$ cat config.mk
export PLATFORM = ihp-sg13g2
export DESIGN_NAME = gpio_cmd_sequencer
export DESIGN_NICKNAME = d
export VERILOG_FILES = /design/src/rtl/gpio_cmd_pkg.sv /design/src/rtl/gpio_cmd_sequencer.sv
export SDC_FILE = /design/constraint.sdc
export NUM_CORES = 1
export LEC_CHECK = 0
export BUFFER_PORTS_ARGS = -buffer_cell sg13g2_buf_2
export CAP_MARGIN = 5
export CORE_MARGIN = 35
export CORE_UTILIZATION = 50
export CTS_CLUSTER_SIZE = 6
export DETAILED_ROUTE_END_ITERATION = 10
export GPL_TIMING_DRIVEN = 0
export PLACE_DENSITY_LB_ADDON = 0.15
export SLEW_MARGIN = 5
export SYNTH_ARGS = -nofsm -noshare
export SYNTH_HDL_FRONTEND = slang
export SYNTH_SLANG_ARGS = --single-unit
$ cat constraint.sdc
create_clock -name i_CLK -period 2.5 [get_ports i_CLK]
set_clock_uncertainty 0.15 [all_clocks]
set_input_delay 0.125 -clock i_CLK [delete_from_list [all_inputs] [get_ports i_CLK]]
set_output_delay 0.125 -clock i_CLK [all_outputs]
set_load 0.05 [all_outputs]
$ cat src/rtl/gpio_cmd_pkg.sv
// Shared definitions for the MCU-to-fabric GPIO command protocol:
// opcode values, status-word layout and the sequencer state encoding.
package gpio_cmd_pkg;

  localparam int OP_W   = 3;
  localparam int DATA_W = 24;
  localparam int RD_W   = 32;

  localparam logic [OP_W-1:0] KERNEL_LOAD  = 3'd0;
  localparam logic [OP_W-1:0] IMGSIZE_LOAD = 3'd1;
  localparam logic [OP_W-1:0] IMG_LOAD     = 3'd2;
  localparam logic [OP_W-1:0] DATA_REQUEST = 3'd3;
  localparam logic [OP_W-1:0] GO_TO_RUN    = 3'd4;

  localparam int EOP_BIT = 31;

  typedef enum logic [2:0] {
    ST_IDLE     = 3'd0,
    ST_SETUP    = 3'd1,
    ST_STROBE   = 3'd2,
    ST_HOLD_LOW = 3'd3,
    ST_READ     = 3'd4,
    ST_RUN_WAIT = 3'd5
  } seq_state_e;

  function automatic logic op_is_legal(input logic [OP_W-1:0] op);
    return op <= GO_TO_RUN;
  endfunction

  function automatic int max3(input int a, input int b, input int c);
    int m;
    m = (a > b) ? a : b;
    return (m > c) ? m : c;
  endfunction

endpackage

$ cat src/rtl/gpio_cmd_sequencer.sv
// Drives the control path's GPIO opcode/data/valid inputs from a ready/valid
// command stream and reads back the status word for data requests and runs.
module gpio_cmd_sequencer
  import gpio_cmd_pkg::*;
#(
  parameter int SETUP_CYCLES = 2,
  parameter int HOLD_CYCLES  = 2,
  parameter int READ_WAIT    = 4,
  parameter int NB_DATA      = 13
) (
  input  logic               i_CLK,
  input  logic               i_rst,
  input  logic               i_cmd_valid,
  output logic               o_cmd_ready,
  input  logic [OP_W-1:0]    i_cmd_op,
  input  logic [DATA_W-1:0]  i_cmd_data,
  output logic [DATA_W-1:0]  o_GPIOdata,
  output logic [OP_W-1:0]    o_GPIOctrl,
  output logic               o_GPIOvalid,
  input  logic [RD_W-1:0]    i_GPIOrdata,
  output logic               o_rsp_valid,
  output logic [NB_DATA-1:0] o_rsp_data,
  output logic               o_rsp_eop,
  output logic               o_done,
  output logic               o_err,
  output logic               o_busy
);

  localparam int CNT_MAX = max3(SETUP_CYCLES, HOLD_CYCLES, READ_WAIT);
  localparam int CNT_W   = $clog2(CNT_MAX + 1);

  typedef logic [CNT_W-1:0] cnt_t;

  // READ is entered one cycle after the strobe falls, so it only waits READ_WAIT-1 cycles.
  localparam cnt_t SETUP_LOAD = cnt_t'(SETUP_CYCLES - 1);
  localparam cnt_t HOLD_LOAD  = cnt_t'(HOLD_CYCLES - 1);
  localparam cnt_t READ_LOAD  = cnt_t'(READ_WAIT - 2);

  seq_state_e         state_q,     state_d;
  cnt_t               cnt_q,       cnt_d;
  logic [OP_W-1:0]    ctrl_q,      ctrl_d;
  logic [DATA_W-1:0]  data_q,      data_d;
  logic               valid_q,     valid_d;
  logic               rsp_valid_q, rsp_valid_d;
  logic [NB_DATA-1:0] rsp_data_q,  rsp_data_d;
  logic               rsp_eop_q,   rsp_eop_d;
  logic               done_q,      done_d;
  logic               err_q,       err_d;

  logic cmd_fire;
  logic cnt_zero;
  logic eop_seen;
  logic unused_rdata_bits;

  assign o_cmd_ready = (state_q == ST_IDLE) && !i_rst;
  assign o_busy      = (state_q != ST_IDLE);
  assign cmd_fire    = i_cmd_valid && o_cmd_ready;
  assign cnt_zero    = (cnt_q == '0);
  assign eop_seen    = i_GPIOrdata[EOP_BIT];

  assign unused_rdata_bits = ^i_GPIOrdata[EOP_BIT-1:NB_DATA];

  always_comb begin
    // NOTE: every _d signal gets its hold value (or pulse-off value) before the case,
    // so no branch can leave one unassigned and infer a latch.
    state_d     = state_q;
    cnt_d       = cnt_q;
    ctrl_d      = ctrl_q;
    data_d      = data_q;
    rsp_valid_d = 1'b0;
    rsp_data_d  = rsp_data_q;
    rsp_eop_d   = rsp_eop_q;
    done_d      = 1'b0;
    err_d       = 1'b0;

    unique case (state_q)
      ST_IDLE: begin
        if (cmd_fire) begin
          if (op_is_legal(i_cmd_op)) begin
            ctrl_d  = i_cmd_op;
            data_d  = i_cmd_data;
            cnt_d   = SETUP_LOAD;
            state_d = ST_SETUP;
          end else begin
            err_d = 1'b1;
          end
        end
      end

      ST_SETUP: begin
        if (cnt_zero) begin
          cnt_d   = HOLD_LOAD;
          state_d = ST_STROBE;
        end else begin
          cnt_d = cnt_q - cnt_t'(1);
        end
      end

      ST_STROBE: begin
        if (cnt_zero) begin
          state_d = ST_HOLD_LOW;
        end else begin
          cnt_d = cnt_q - cnt_t'(1);
        end
      end

      ST_HOLD_LOW: begin
        case (ctrl_q)
          DATA_REQUEST: begin
            cnt_d   = READ_LOAD;
            state_d = ST_READ;
          end
          GO_TO_RUN: state_d = ST_RUN_WAIT;
          default:   state_d = ST_IDLE;
        endcase
      end

      ST_READ: begin
        if (cnt_zero) begin
          rsp_valid_d = 1'b1;
          rsp_data_d  = i_GPIOrdata[NB_DATA-1:0];
          rsp_eop_d   = eop_seen;
          state_d     = ST_IDLE;
        end else begin
          cnt_d = cnt_q - cnt_t'(1);
        end
      end

      // Parking the opcode on DATA_REQUEST stops the control path re-entering its run.
      ST_RUN_WAIT: begin
        if (eop_seen) begin
          ctrl_d  = DATA_REQUEST;
          done_d  = 1'b1;
          state_d = ST_IDLE;
        end
      end

      default: state_d = ST_IDLE;
    endcase

    valid_d = (state_d == ST_STROBE);
  end

  always_ff @(posedge i_CLK) begin
    // NOTE: reset is synchronous and clears every register, including the held
    // response fields, so a mid-command reset aborts the strobe and leaves nothing stale.
    if (i_rst) begin
      state_q     <= ST_IDLE;
      cnt_q       <= '0;
      ctrl_q      <= '0;
      data_q      <= '0;
      valid_q     <= 1'b0;
      rsp_valid_q <= 1'b0;
      rsp_data_q  <= '0;
      rsp_eop_q   <= 1'b0;
      done_q      <= 1'b0;
      err_q       <= 1'b0;
    end else begin
      state_q     <= state_d;
      cnt_q       <= cnt_d;
      ctrl_q      <= ctrl_d;
      data_q      <= data_d;
      valid_q     <= valid_d;
      rsp_valid_q <= rsp_valid_d;
      rsp_data_q  <= rsp_data_d;
      rsp_eop_q   <= rsp_eop_d;
      done_q      <= done_d;
      err_q       <= err_d;
    end
  end

  assign o_GPIOctrl  = ctrl_q;
  assign o_GPIOdata  = data_q;
  assign o_GPIOvalid = valid_q;
  assign o_rsp_valid = rsp_valid_q;
  assign o_rsp_data  = rsp_data_q;
  assign o_rsp_eop   = rsp_eop_q;
  assign o_done      = done_q;
  assign o_err       = err_q;

endmodule

==> metrics.yaml, run 1 <==
slew_viol_final: 0
setup_viol: 0
grt_pass1_wl_um: 18200
fin_crit_sh_pct: 79.8
power.share.combinational_pct: 15.1
drt_first_pass_iters: 4
path_clk_slew_ns: 0.05
swShare_pct: 19.4
final_antenna_net_count: 0
ys_seq_area_share_pct: 52.8
yosys.area.top_type_share_pct: 52.8
p_int_w: 0.00139
grt_max_degree: 9
syn_to_final_growth_pct: 45.8
place_congestion: 0.542
yosysWarnings: 1
netlist_instances: 263
setup_tns_ns: 0
wl_metal2_um: 7220
worstPathMaxFanout: 8
clk_latency_ns: 0.23
pwr-share-clk_pct: 18.6
fillCellCount: 410
viasPerCell: 5.03
taps: 0
ios: 109
min_path_type: "reg -> reg"
fmax_mhz: 501
io_buffer_count: 89
post_drt_wl_per_cell_um: 25.8
cap_violations: 0
worst_pin_slew_ns: 0.292
critPathArrivalTime_ns: 1.95
gr-total-overflow: 0
rsz0062_at_grt: "no"
clock-sinks: 51
hold_ws_ns: 0.152
nets: 536
cts_buffers: 9
dr.first_iter.drc_count: 128
wl_metal4_um: 183
htreeDepth: 3
rows: 25
slew_headroom_pct: 88.4
p_leak_nw: 192
status: "completed"
tritoncts: "built"
clock_path_buffers: 2
synth.distinct_cells: 33
peakVddDrop_mv: 2.39
cts_root_buffer: "buf_4"
antenna_found_initial: 0
drt-total-wl_um: 12300
ys_ff_latch: 51
layout-drive-gt1-share_pct: 37.5
drc: 0
final_core_util_pct: 75.4
p_switching_w: 0.000335
cp-start-kind: "primary input"
die_area_sq_um: 28000
final-hold-violation-count: 0
syn_area_sq_um: 4740
dp.final_hpwl_um: 9510
fp.coreArea_sq_um: 9160
drv_fanout: 0
avgSynthCellArea_sq_um: 18.0
min_period_ns: 2.00
criticalPathCategory: "in -> reg"
power_density_nw_per_um2: 250
initial_core_util_pct: 51.7
grt_pass1_vias: 2509
synth_area_leaders: "dfrbpq_1, nand2_2, nand2_1"
postCtsSetupBuffers: 0
die_h_um: 167
yosysTopAreaCell: "dfrbpq_1"
antennaDiodeCount: 0
wl_metal3_um: 4890
setup.worst_path.end_class: "register"
cp.required_ns: 2.45
track_usage_pct: 5.84
seq_power_share_pct: 66.3
vias: 2401
die_w_um: 167
cell usage after synthesis (all sizes together):
cell type	count
a221oi	2
nor3	9
dfrbpq	51
inv	3
nor4	3
nor2b	7
nor2	11
a21o	1
nand2b	4
a21oi	43
mux2	3
buf	17
and2	3
o21ai	7
nand3	6
nand3b	2
nand2	86
or2	1
xor2	1
or3	1
tiehi	1
and3	1
sequential cells by signal, summed over array words and instances (netlist names):
signal / count
o_rsp_eop: 1
cnt_q: 3
o_rsp_data: 13
o_GPIOvalid: 1
o_done: 1
o_err: 1
o_rsp_valid: 1
o_GPIOdata: 24
state_q: 3
o_GPIOctrl: 3
through the flow:
| step | setup slack [ns] | instances | instance area [sq um] | total power [W] |
|---|---|---|---|---|
| 2_1_floorplan | 1.04 | 313 | 5100 | 0.00130 |
| 3_3_place_gp | 1.22 | 402 | 5910 | 0.00137 |
| 3_5_place_dp | 0.550 | 419 | 6030 | 0.00138 |
| 4_1_cts | 0.505 | 477 | 6910 | 0.00173 |
| 5_1_grt | 0.385 | 477 | 6910 | 0.00178 |
| 6_report | 0.504 | 477 | 6910 | 0.00173 |
area by class of cell:
type	instances	area (sq um)	area share, %
Buffer	17	287	4.15
Clock buffer	9	131	1.89
Clock inverter	5	27.2	0.394
Inverter	3	16.3	0.236
Multi-Input combinational cell	191	1930	27.9
Sequential cell	51	2500	36.2
Tie cell	51	370	5.36
Timing Repair Buffer	150	1650	23.9
what timing repair did:
item                                   CTS  global route
gates resized for setup                  0             0
hold buffers                            44             0
endpoints found under the hold margin   44             0
worst max-delay path, stage by stage:
cell           delay, ns
dlygate4sd3_1       0.36
buf_4               0.08
buf_1               0.14
nor4_2              0.19
nand2_2             0.10
nor2b_2             0.07
buf_8               0.08
buf_1               0.25
buf_16              0.15
buf_1               0.24
nand2_2             0.10
a21oi_2             0.07
power groups by stage:
stage | sequential, W | clock [W] | combinational (W)
CTS | 0.00114 | 0.000331 | 0.000259
global route | 0.00115 | 0.000356 | 0.000280
detailed placement | 0.00116 | 0 | 0.000216
floorplan | 0.00119 | 0 | 0.000109
finish | 0.00115 | 0.000322 | 0.000260
global placement | 0.00116 | 0 | 0.000206
layer usage:
| layer | up-vias | part of all wire, % | global-route usage [%] |
|---|---|---|---|
| Metal1 | 1288 | - | - |
| Metal2 | 1061 | 59 | 15.9 |
| Metal3 | 52 | 40 | 8.22 |
| Metal4 | 0 | 1.5 | 0 |
| Metal5 | - | 0 | 0 |
layout by cell type (no fill, tap or decap):
master         instances
inv_1                  8
nor2_2                 2
nor2_1                 9
and3_1                 1
nor3_1                 8
or2_1                  1
nand3_1                6
xor2_1                 1
o21ai_1                7
nand3b_1               2
a221oi_1               2
buf_1                 22
a21oi_1               22
nand2_2               40
nor2b_2                1
nor4_1                 1
mux2_1                 2
nor3_2                 1
nor2b_1                6
mux2_2                 1
dlygate4sd3_1         44
a21o_1                 1
buf_16                 2
dfrbpq_1              51
nand2_1               46
buf_8                  4
buf_4                 11
buf_2                 93
and2_1                 3
nand2b_1               4
tiehi                 51
or3_2                  1
nor4_2                 2
a21oi_2               21
cells by family after synthesis:
kind of cell | after synthesis | synth area share [%]
AOI/OAI and AO/OA | 53 | 12.9
xor gates and xnor gates | 1 | 0.307
buffers and inverters | 20 | 6.40
DFF | 51 | 52.8
muxes | 3 | 1.19
other | 1 | 0.153
and+or+nand+nor | 134 | 26.3
worst paths after layout:
kind                       from             end  slack (ns)  cells after the start
setup / recovery          i_rst  o_GPIOdata[16]        0.50                     12
hold / removal    o_rsp_data[0]   o_rsp_data[0]        0.15                      2
setup reg to reg     state_q[2]  o_GPIOdata[16]        0.55                     11
hold reg to reg   o_rsp_data[0]   o_rsp_data[0]        0.15                      2
Note: power is estimated with default switching activity, not from simulation.
==> run 2, diff against run 1 <==
==> constraint.sdc (replaced) <==
create_clock -name i_CLK -period 2 [get_ports i_CLK]
set_clock_uncertainty 0.15 [all_clocks]
set_input_delay 0.1 -clock i_CLK [delete_from_list [all_inputs] [get_ports i_CLK]]
set_output_delay 0.1 -clock i_CLK [all_outputs]
set_load 0.05 [all_outputs]
==> run 2 against run 1 <==
First-iteration DRC count is 3.1% higher. Via count is 0.29% lower. Sequential power is 24% higher. Critical path depth stayed put. Sequential share of layout area hardly changed. Final cell count stayed put. Largest power group unchanged. Routed wire length is 0.14% higher.
==> metrics.yaml, run 2 (synthesis results as in run 1) <==
status: "completed"
drv_fanout: 0  # unchanged
grt_pass1_vias: 2509  # unchanged
dp.final_hpwl_um: 9510  # unchanged
dr.first_iter.drc_count: 132  # +3.1%
power_density_nw_per_um2: 313  # +25%
crit_cells: 12  # unchanged
slew_viol_final: 0  # unchanged
die_area_sq_um: 28000  # unchanged
antenna_found_initial: 0  # unchanged
cp-start-kind: "primary input"
viasPerCell: 5.02  # -0.29%
vias: 2394  # -0.29%
clock_path_buffers: 2  # unchanged
cts_root_buffer: "buf_4"
fillCellCount: 410  # unchanged
gr-total-overflow: 0  # unchanged
initial_core_util_pct: 51.7  # unchanged
taps: 0  # unchanged
crit_slowest_cell: "dlygate4sd3_1"
layout_common_cells: "buf_2, dfrbpq_1, tiehi"
setup.worst_path.end_class: "register"
die_w_um: 167  # unchanged
peakVddDrop_mv: 2.99  # +25%
die_h_um: 167  # unchanged
reg2reg_depth: 11  # unchanged
cpPeakStageDelay_ns: 0.36  # about the same
critical-path-top-delay-family: "buffers and inverters"
min_period_ns: 1.83
path_clk_slew_ns: 0.05  # about the same
rows: 25  # unchanged
post_drt_wl_per_cell_um: 25.8  # +0.14%
slew_headroom_pct: 89.5  # +1.2 points
criticalPathCategory: "in -> reg"
ios: 109  # unchanged
fp.coreArea_sq_um: 9160  # unchanged
drt-total-wl_um: 12300  # +0.14%
grt_pass1_wl_um: 18200  # unchanged
largest_reg_flops: 24  # unchanged
antennaDiodeCount: 0  # unchanged
final_antenna_net_count: 0  # unchanged
place_congestion: 0.542  # unchanged
io_buffer_count: 89  # unchanged
tritoncts: "built"
clock-sinks: 51  # unchanged
path_cells: "dlygate4sd3_1 > buf_4 > buf_1 > nor4_2 > nand2_2 > nor2b_2 > buf_8 > buf_2 > buf_16 > buf_1 > nand2_2 > a21oi_2"
cp.required_ns: 1.95  # -0.50 ns
critPathArrivalTime_ns: 1.79  # -0.16 ns
fin_crit_sh_pct: 91.6
rsz0062_at_grt: "no"
track_usage_pct: 5.84  # unchanged
cts_buffers: 9  # unchanged
worst_pin_slew_ns: 0.262  # -0.0296 ns
htreeDepth: 3  # unchanged
setup_tns_ns: 0  # unchanged
p_leak_nw: 191  # -0.12%
setup_viol: 0  # unchanged
cap_violations: 0  # unchanged
worstPathMaxFanout: 8  # unchanged
drt_first_pass_iters: 4  # unchanged
clk_latency_ns: 0.23  # about the same
fmax_mhz: 546
final-hold-violation-count: 0  # unchanged
crit_buf_inv: 7  # unchanged
whs_path_depth: 2  # unchanged
layout-drive-gt1-share_pct: 37.9  # +0.42 points
drc: 0  # unchanged
grt_max_degree: 9  # unchanged
min_path_type: "reg -> reg"
nets: 536  # unchanged
syn_to_final_growth_pct: 45.9  # about the same
hold_ws_ns: 0.153  # +0.000221 ns
final_common_cell: "buf_2"
## run 2: cell count changes in the layout (fill, tap and decap cells not counted)
cell,delta
buf_1,-2
buf_2,+2
## run 2: worst paths after layout
| kind | from | to | slack [ns] |
|---|---|---|---|
| setup / recovery | i_rst | o_GPIOdata[5] | 0.17 |
| hold / removal | o_rsp_data[0] | o_rsp_data[0] | 0.15 |
| setup reg to reg | state_q[2] | o_GPIOdata[5] | 0.18 |
| hold reg to reg | o_rsp_data[0] | o_rsp_data[0] | 0.15 |
## run 2: power breakdown
group,internal (W),switching [W]
Combinational,0.000151,0.000175
Sequential,0.00142,0.0000155
Clock,0.000174,0.000229
Total,0.00174,0.000419
## run 2: timing repair
item	CTS	global route
hold buffers	44	0
endpoints found under the setup margin	0	16
resized for setup	0	2
hold endpoints to repair	44	0
setup buffers	0	0
## run 2: cell type report
class / instances / area (sq um) / share of cell area (%)
Buffer: 17 / 287 / 4.15
Sequential cell: 51 / 2500 / 36.2
Inverter: 3 / 16.3 / 0.236
Timing Repair Buffer: 150 / 1650 / 23.9
Tie cell: 51 / 370 / 5.36
Clock buffer: 9 / 131 / 1.89
Multi-Input combinational cell: 191 / 1930 / 27.9
Clock inverter: 5 / 27.2 / 0.394
## run 2: per-stage QoR
stage,setup WS (ns),util (%),instance area (sq um),instances,total power [W]
after floorplan,0.543,-,5100,313,0.00163
after global placement,0.718,64.5,5910,402,0.00171
after detailed placement,0.0498,65.8,6030,419,0.00172
after CTS,0.0299,75.4,6910,477,0.00217
after global routing,0.0664,75.4,6910,477,0.00223
final,0.168,75.4,6910,477,0.00216
## run 2: worst reg2reg max path: cells and delay by family (launching register included)
| family | cells | stage delay (ns) |
|---|---|---|
| DFF | 1 | 0.19 |
| and+or+nand+nor | 4 | 0.48 |
| AOI/OAI and AO/OA | 1 | 0.06 |
| buffers and inverters | 6 | 0.81 |
## run 2: per-layer routing
layer	wire, um	vias to the layer above	part of all wire (%)	track usage (%)
Metal1	-	1287	-	-
Metal2	7280	1067	59	15.9
Metal3	4900	40	40	8.22
Metal4	134	0	1.1	0
Metal5	0	-	0	0
==> run 3, diff against run 2 <==
--- a/config.mk
+++ b/config.mk
@@ -7,12 +7,14 @@
 export LEC_CHECK = 0
 export BUFFER_PORTS_ARGS = -buffer_cell sg13g2_buf_2
 export CAP_MARGIN = 5
-export CORE_MARGIN = 35
+export CORE_MARGIN = 22
 export CORE_UTILIZATION = 50
 export CTS_CLUSTER_SIZE = 6
 export DETAILED_ROUTE_END_ITERATION = 10
 export GPL_TIMING_DRIVEN = 0
 export PLACE_DENSITY_LB_ADDON = 0.15
+export RECOVER_POWER = 100
+export SKIP_LAST_GASP = 1
 export SLEW_MARGIN = 5
 export SYNTH_ARGS = -nofsm -noshare
 export SYNTH_HDL_FRONTEND = slang
==> run 3 against run 2 <==
Hold slack got worse by 0.0028 ns. Global-route usage increased by 1.8 points. Die area decreased by 29%. Critical endpoint is now o_GPIOdata[0].
==> metrics.yaml, run 3 (synthesis results as in run 1) <==
status: "completed"
fp.coreArea_sq_um: 9160  # unchanged
reg2reg_depth: 10  # -1
rr_startpoint: "state_q[2]"
p_leak_nw: 194  # +1.4%
grt_pass1_vias: 2560  # +2.0%
rows: 25  # unchanged
initial_core_util_pct: 51.7  # unchanged
place_congestion: 0.527  # -2.8%
drv_fanout: 0  # unchanged
cp-start-kind: "primary input"
use_metal3_pct: 10.8  # +2.6 points
stdcell_count: 477  # unchanged
track_usage_pct: 7.64  # +1.8 points
final-hold-violation-count: 0  # unchanged
dp.final_hpwl_um: 8220  # -14%
whs_path_depth: 2  # unchanged
dr.first_iter.drc_count: 150  # +14%
min_path_type: "reg -> reg"
largest_reg_flops: 24  # unchanged
drt-total-wl_um: 10700  # -13%
min_period_ns: 1.83  # -0.00628 ns
cap_violations: 0  # unchanged
die_h_um: 141  # -16%
critPathArrivalTime_ns: 1.79  # about the same
nets: 536  # unchanged
cp.required_ns: 1.96  # about the same
io_buffer_count: 89  # unchanged
die_area_sq_um: 20000  # -29%
layout_common_cells: "buf_1, nand2_1, dfrbpq_1, tiehi, buf_2"
drt_first_pass_iters: 4  # unchanged
setup.worst_path.end_class: "register"
slew_viol_final: 0  # unchanged
post_dp_cell_area_sq_um: 6030  # unchanged
final_core_util_pct: 72.8  # -2.6 points
htreeDepth: 3  # unchanged
ios: 109  # unchanged
slew_headroom_pct: 84.0  # -5.5 points
gr-total-overflow: 0  # unchanged
syn_to_final_growth_pct: 40.8
clock-sinks: 51  # unchanged
cts_buffers: 9  # unchanged
path_clk_slew_ns: 0.05  # about the same
fmax_mhz: 548  # +0.34%
grt_pass1_wl_um: 16700  # -8.0%
worst_pin_slew_ns: 0.401  # +0.139 ns
viasPerCell: 5.00  # -0.46%
clock_path_buffers: 2  # unchanged
use_metal2_pct: 21.1  # +5.1 points
r2r-end: "o_GPIOdata[0]"
regToRegSetupSlack_ns: 0.18  # about the same
taps: 0  # unchanged
antenna_found_initial: 0  # unchanged
grt_max_degree: 9  # unchanged
vias: 2383  # -0.46%
final_common_cell: "buf_1"
final_antenna_net_count: 0  # unchanged
power_density_nw_per_um2: 320  # +2.5%
worstPathMaxFanout: 8  # unchanged
peakVddDrop_mv: 3.67  # +23%
hold_end: "o_GPIOdata[9]"
clk_latency_ns: 0.24  # about the same
postCtsSetupBuffers: 0  # unchanged
placed_cells: 419  # unchanged
tritoncts: "built"
post_drt_wl_per_cell_um: 22.5  # -13%
drc: 0  # unchanged
fin_crit_sh_pct: 91.3  # -0.31 points
setup_tns_ns: 0  # unchanged
layout-drive-gt1-share_pct: 21.8  # -16 points
busiest_layer: "Metal2"
rsz0062_at_grt: "no"
antennaDiodeCount: 0  # unchanged
setup_viol: 0  # unchanged
power.total_w: 0.00214  # -1.0%
metal4_usage_pct: 0  # unchanged
die_w_um: 141  # -16%
final_area_sq_um: 6670  # -3.5%
criticalPathCategory: "in -> reg"
hold_path_startpoint: "o_GPIOdata[9]"
cts_root_buffer: "buf_4"
[run 3: timing repair]
action | 4_1_cts | 5_1_grt
endpoints found under the setup margin | 0 | 16
hold buffers | 44 | 0
resized for setup | 0 | 1
endpoints found under the hold margin | 44 | 0
[run 3: worst max-delay path by stage]
stage | end | from | slack [ns] | depth (start not counted)
2_1_floorplan | o_GPIOdata[15] | state_q[2] | 0.54 | 7
3_3_place_gp | cnt_q[2] | cnt_q[2] | 0.72 | 5
3_5_place_dp | o_GPIOdata[17] | state_q[2] | 0.06 | 11
4_1_cts | o_GPIOdata[17] | state_q[2] | 0.04 | 11
5_1_grt | o_GPIOdata[8] | state_q[2] | 0.09 | 10
6_report | o_GPIOdata[0] | i_rst | 0.17 | 11
[run 3: power by group]
group / total [W] / switching (W) / internal, W
combinational: 0.000302 / 0.000165 / 0.000137
clock: 0.000405 / 0.000231 / 0.000174
sequential: 0.00143 / 0.0000142 / 0.00142
total: 0.00214 / 0.000410 / 0.00173
[run 3: routing by layer]
metal | part of all wire [%] | routed length (um)
Metal5 | 0 | 0
Metal4 | 0.98 | 105
Metal3 | 40 | 4250
Metal2 | 59 | 6380
[run 3: worst max-delay path: stages]
cell and delay [ns]:
dlygate4sd3_1 0.36, buf_4 0.08, buf_1 0.14, nor4_2 0.21
nand3_1 0.13, buf_4 0.10, buf_1 0.17, buf_1 0.14
buf_1 0.19, nand2_1 0.10, a21oi_2 0.07
[run 3: final cells by class]
cell class	count	area, sq um
sequential	51	2500
fill	458	2490
multi-input combinational	191	1830
timing repair buffer	150	1570
tie	51	370
buffer	17	234
clock buffer	9	131
clock inverter	5	27.2
inverter	3	16.3
[run 3: metrics by stage]
stage | setup slack [ns] | hold slack [ns]
final | 0.175 | 0.150
after global routing | 0.0859 | 0.162
after global placement | 0.718 | 0.117
after CTS | 0.0370 | 0.154
after detailed placement | 0.0609 | 0.120
after floorplan | 0.543 | 0.0374
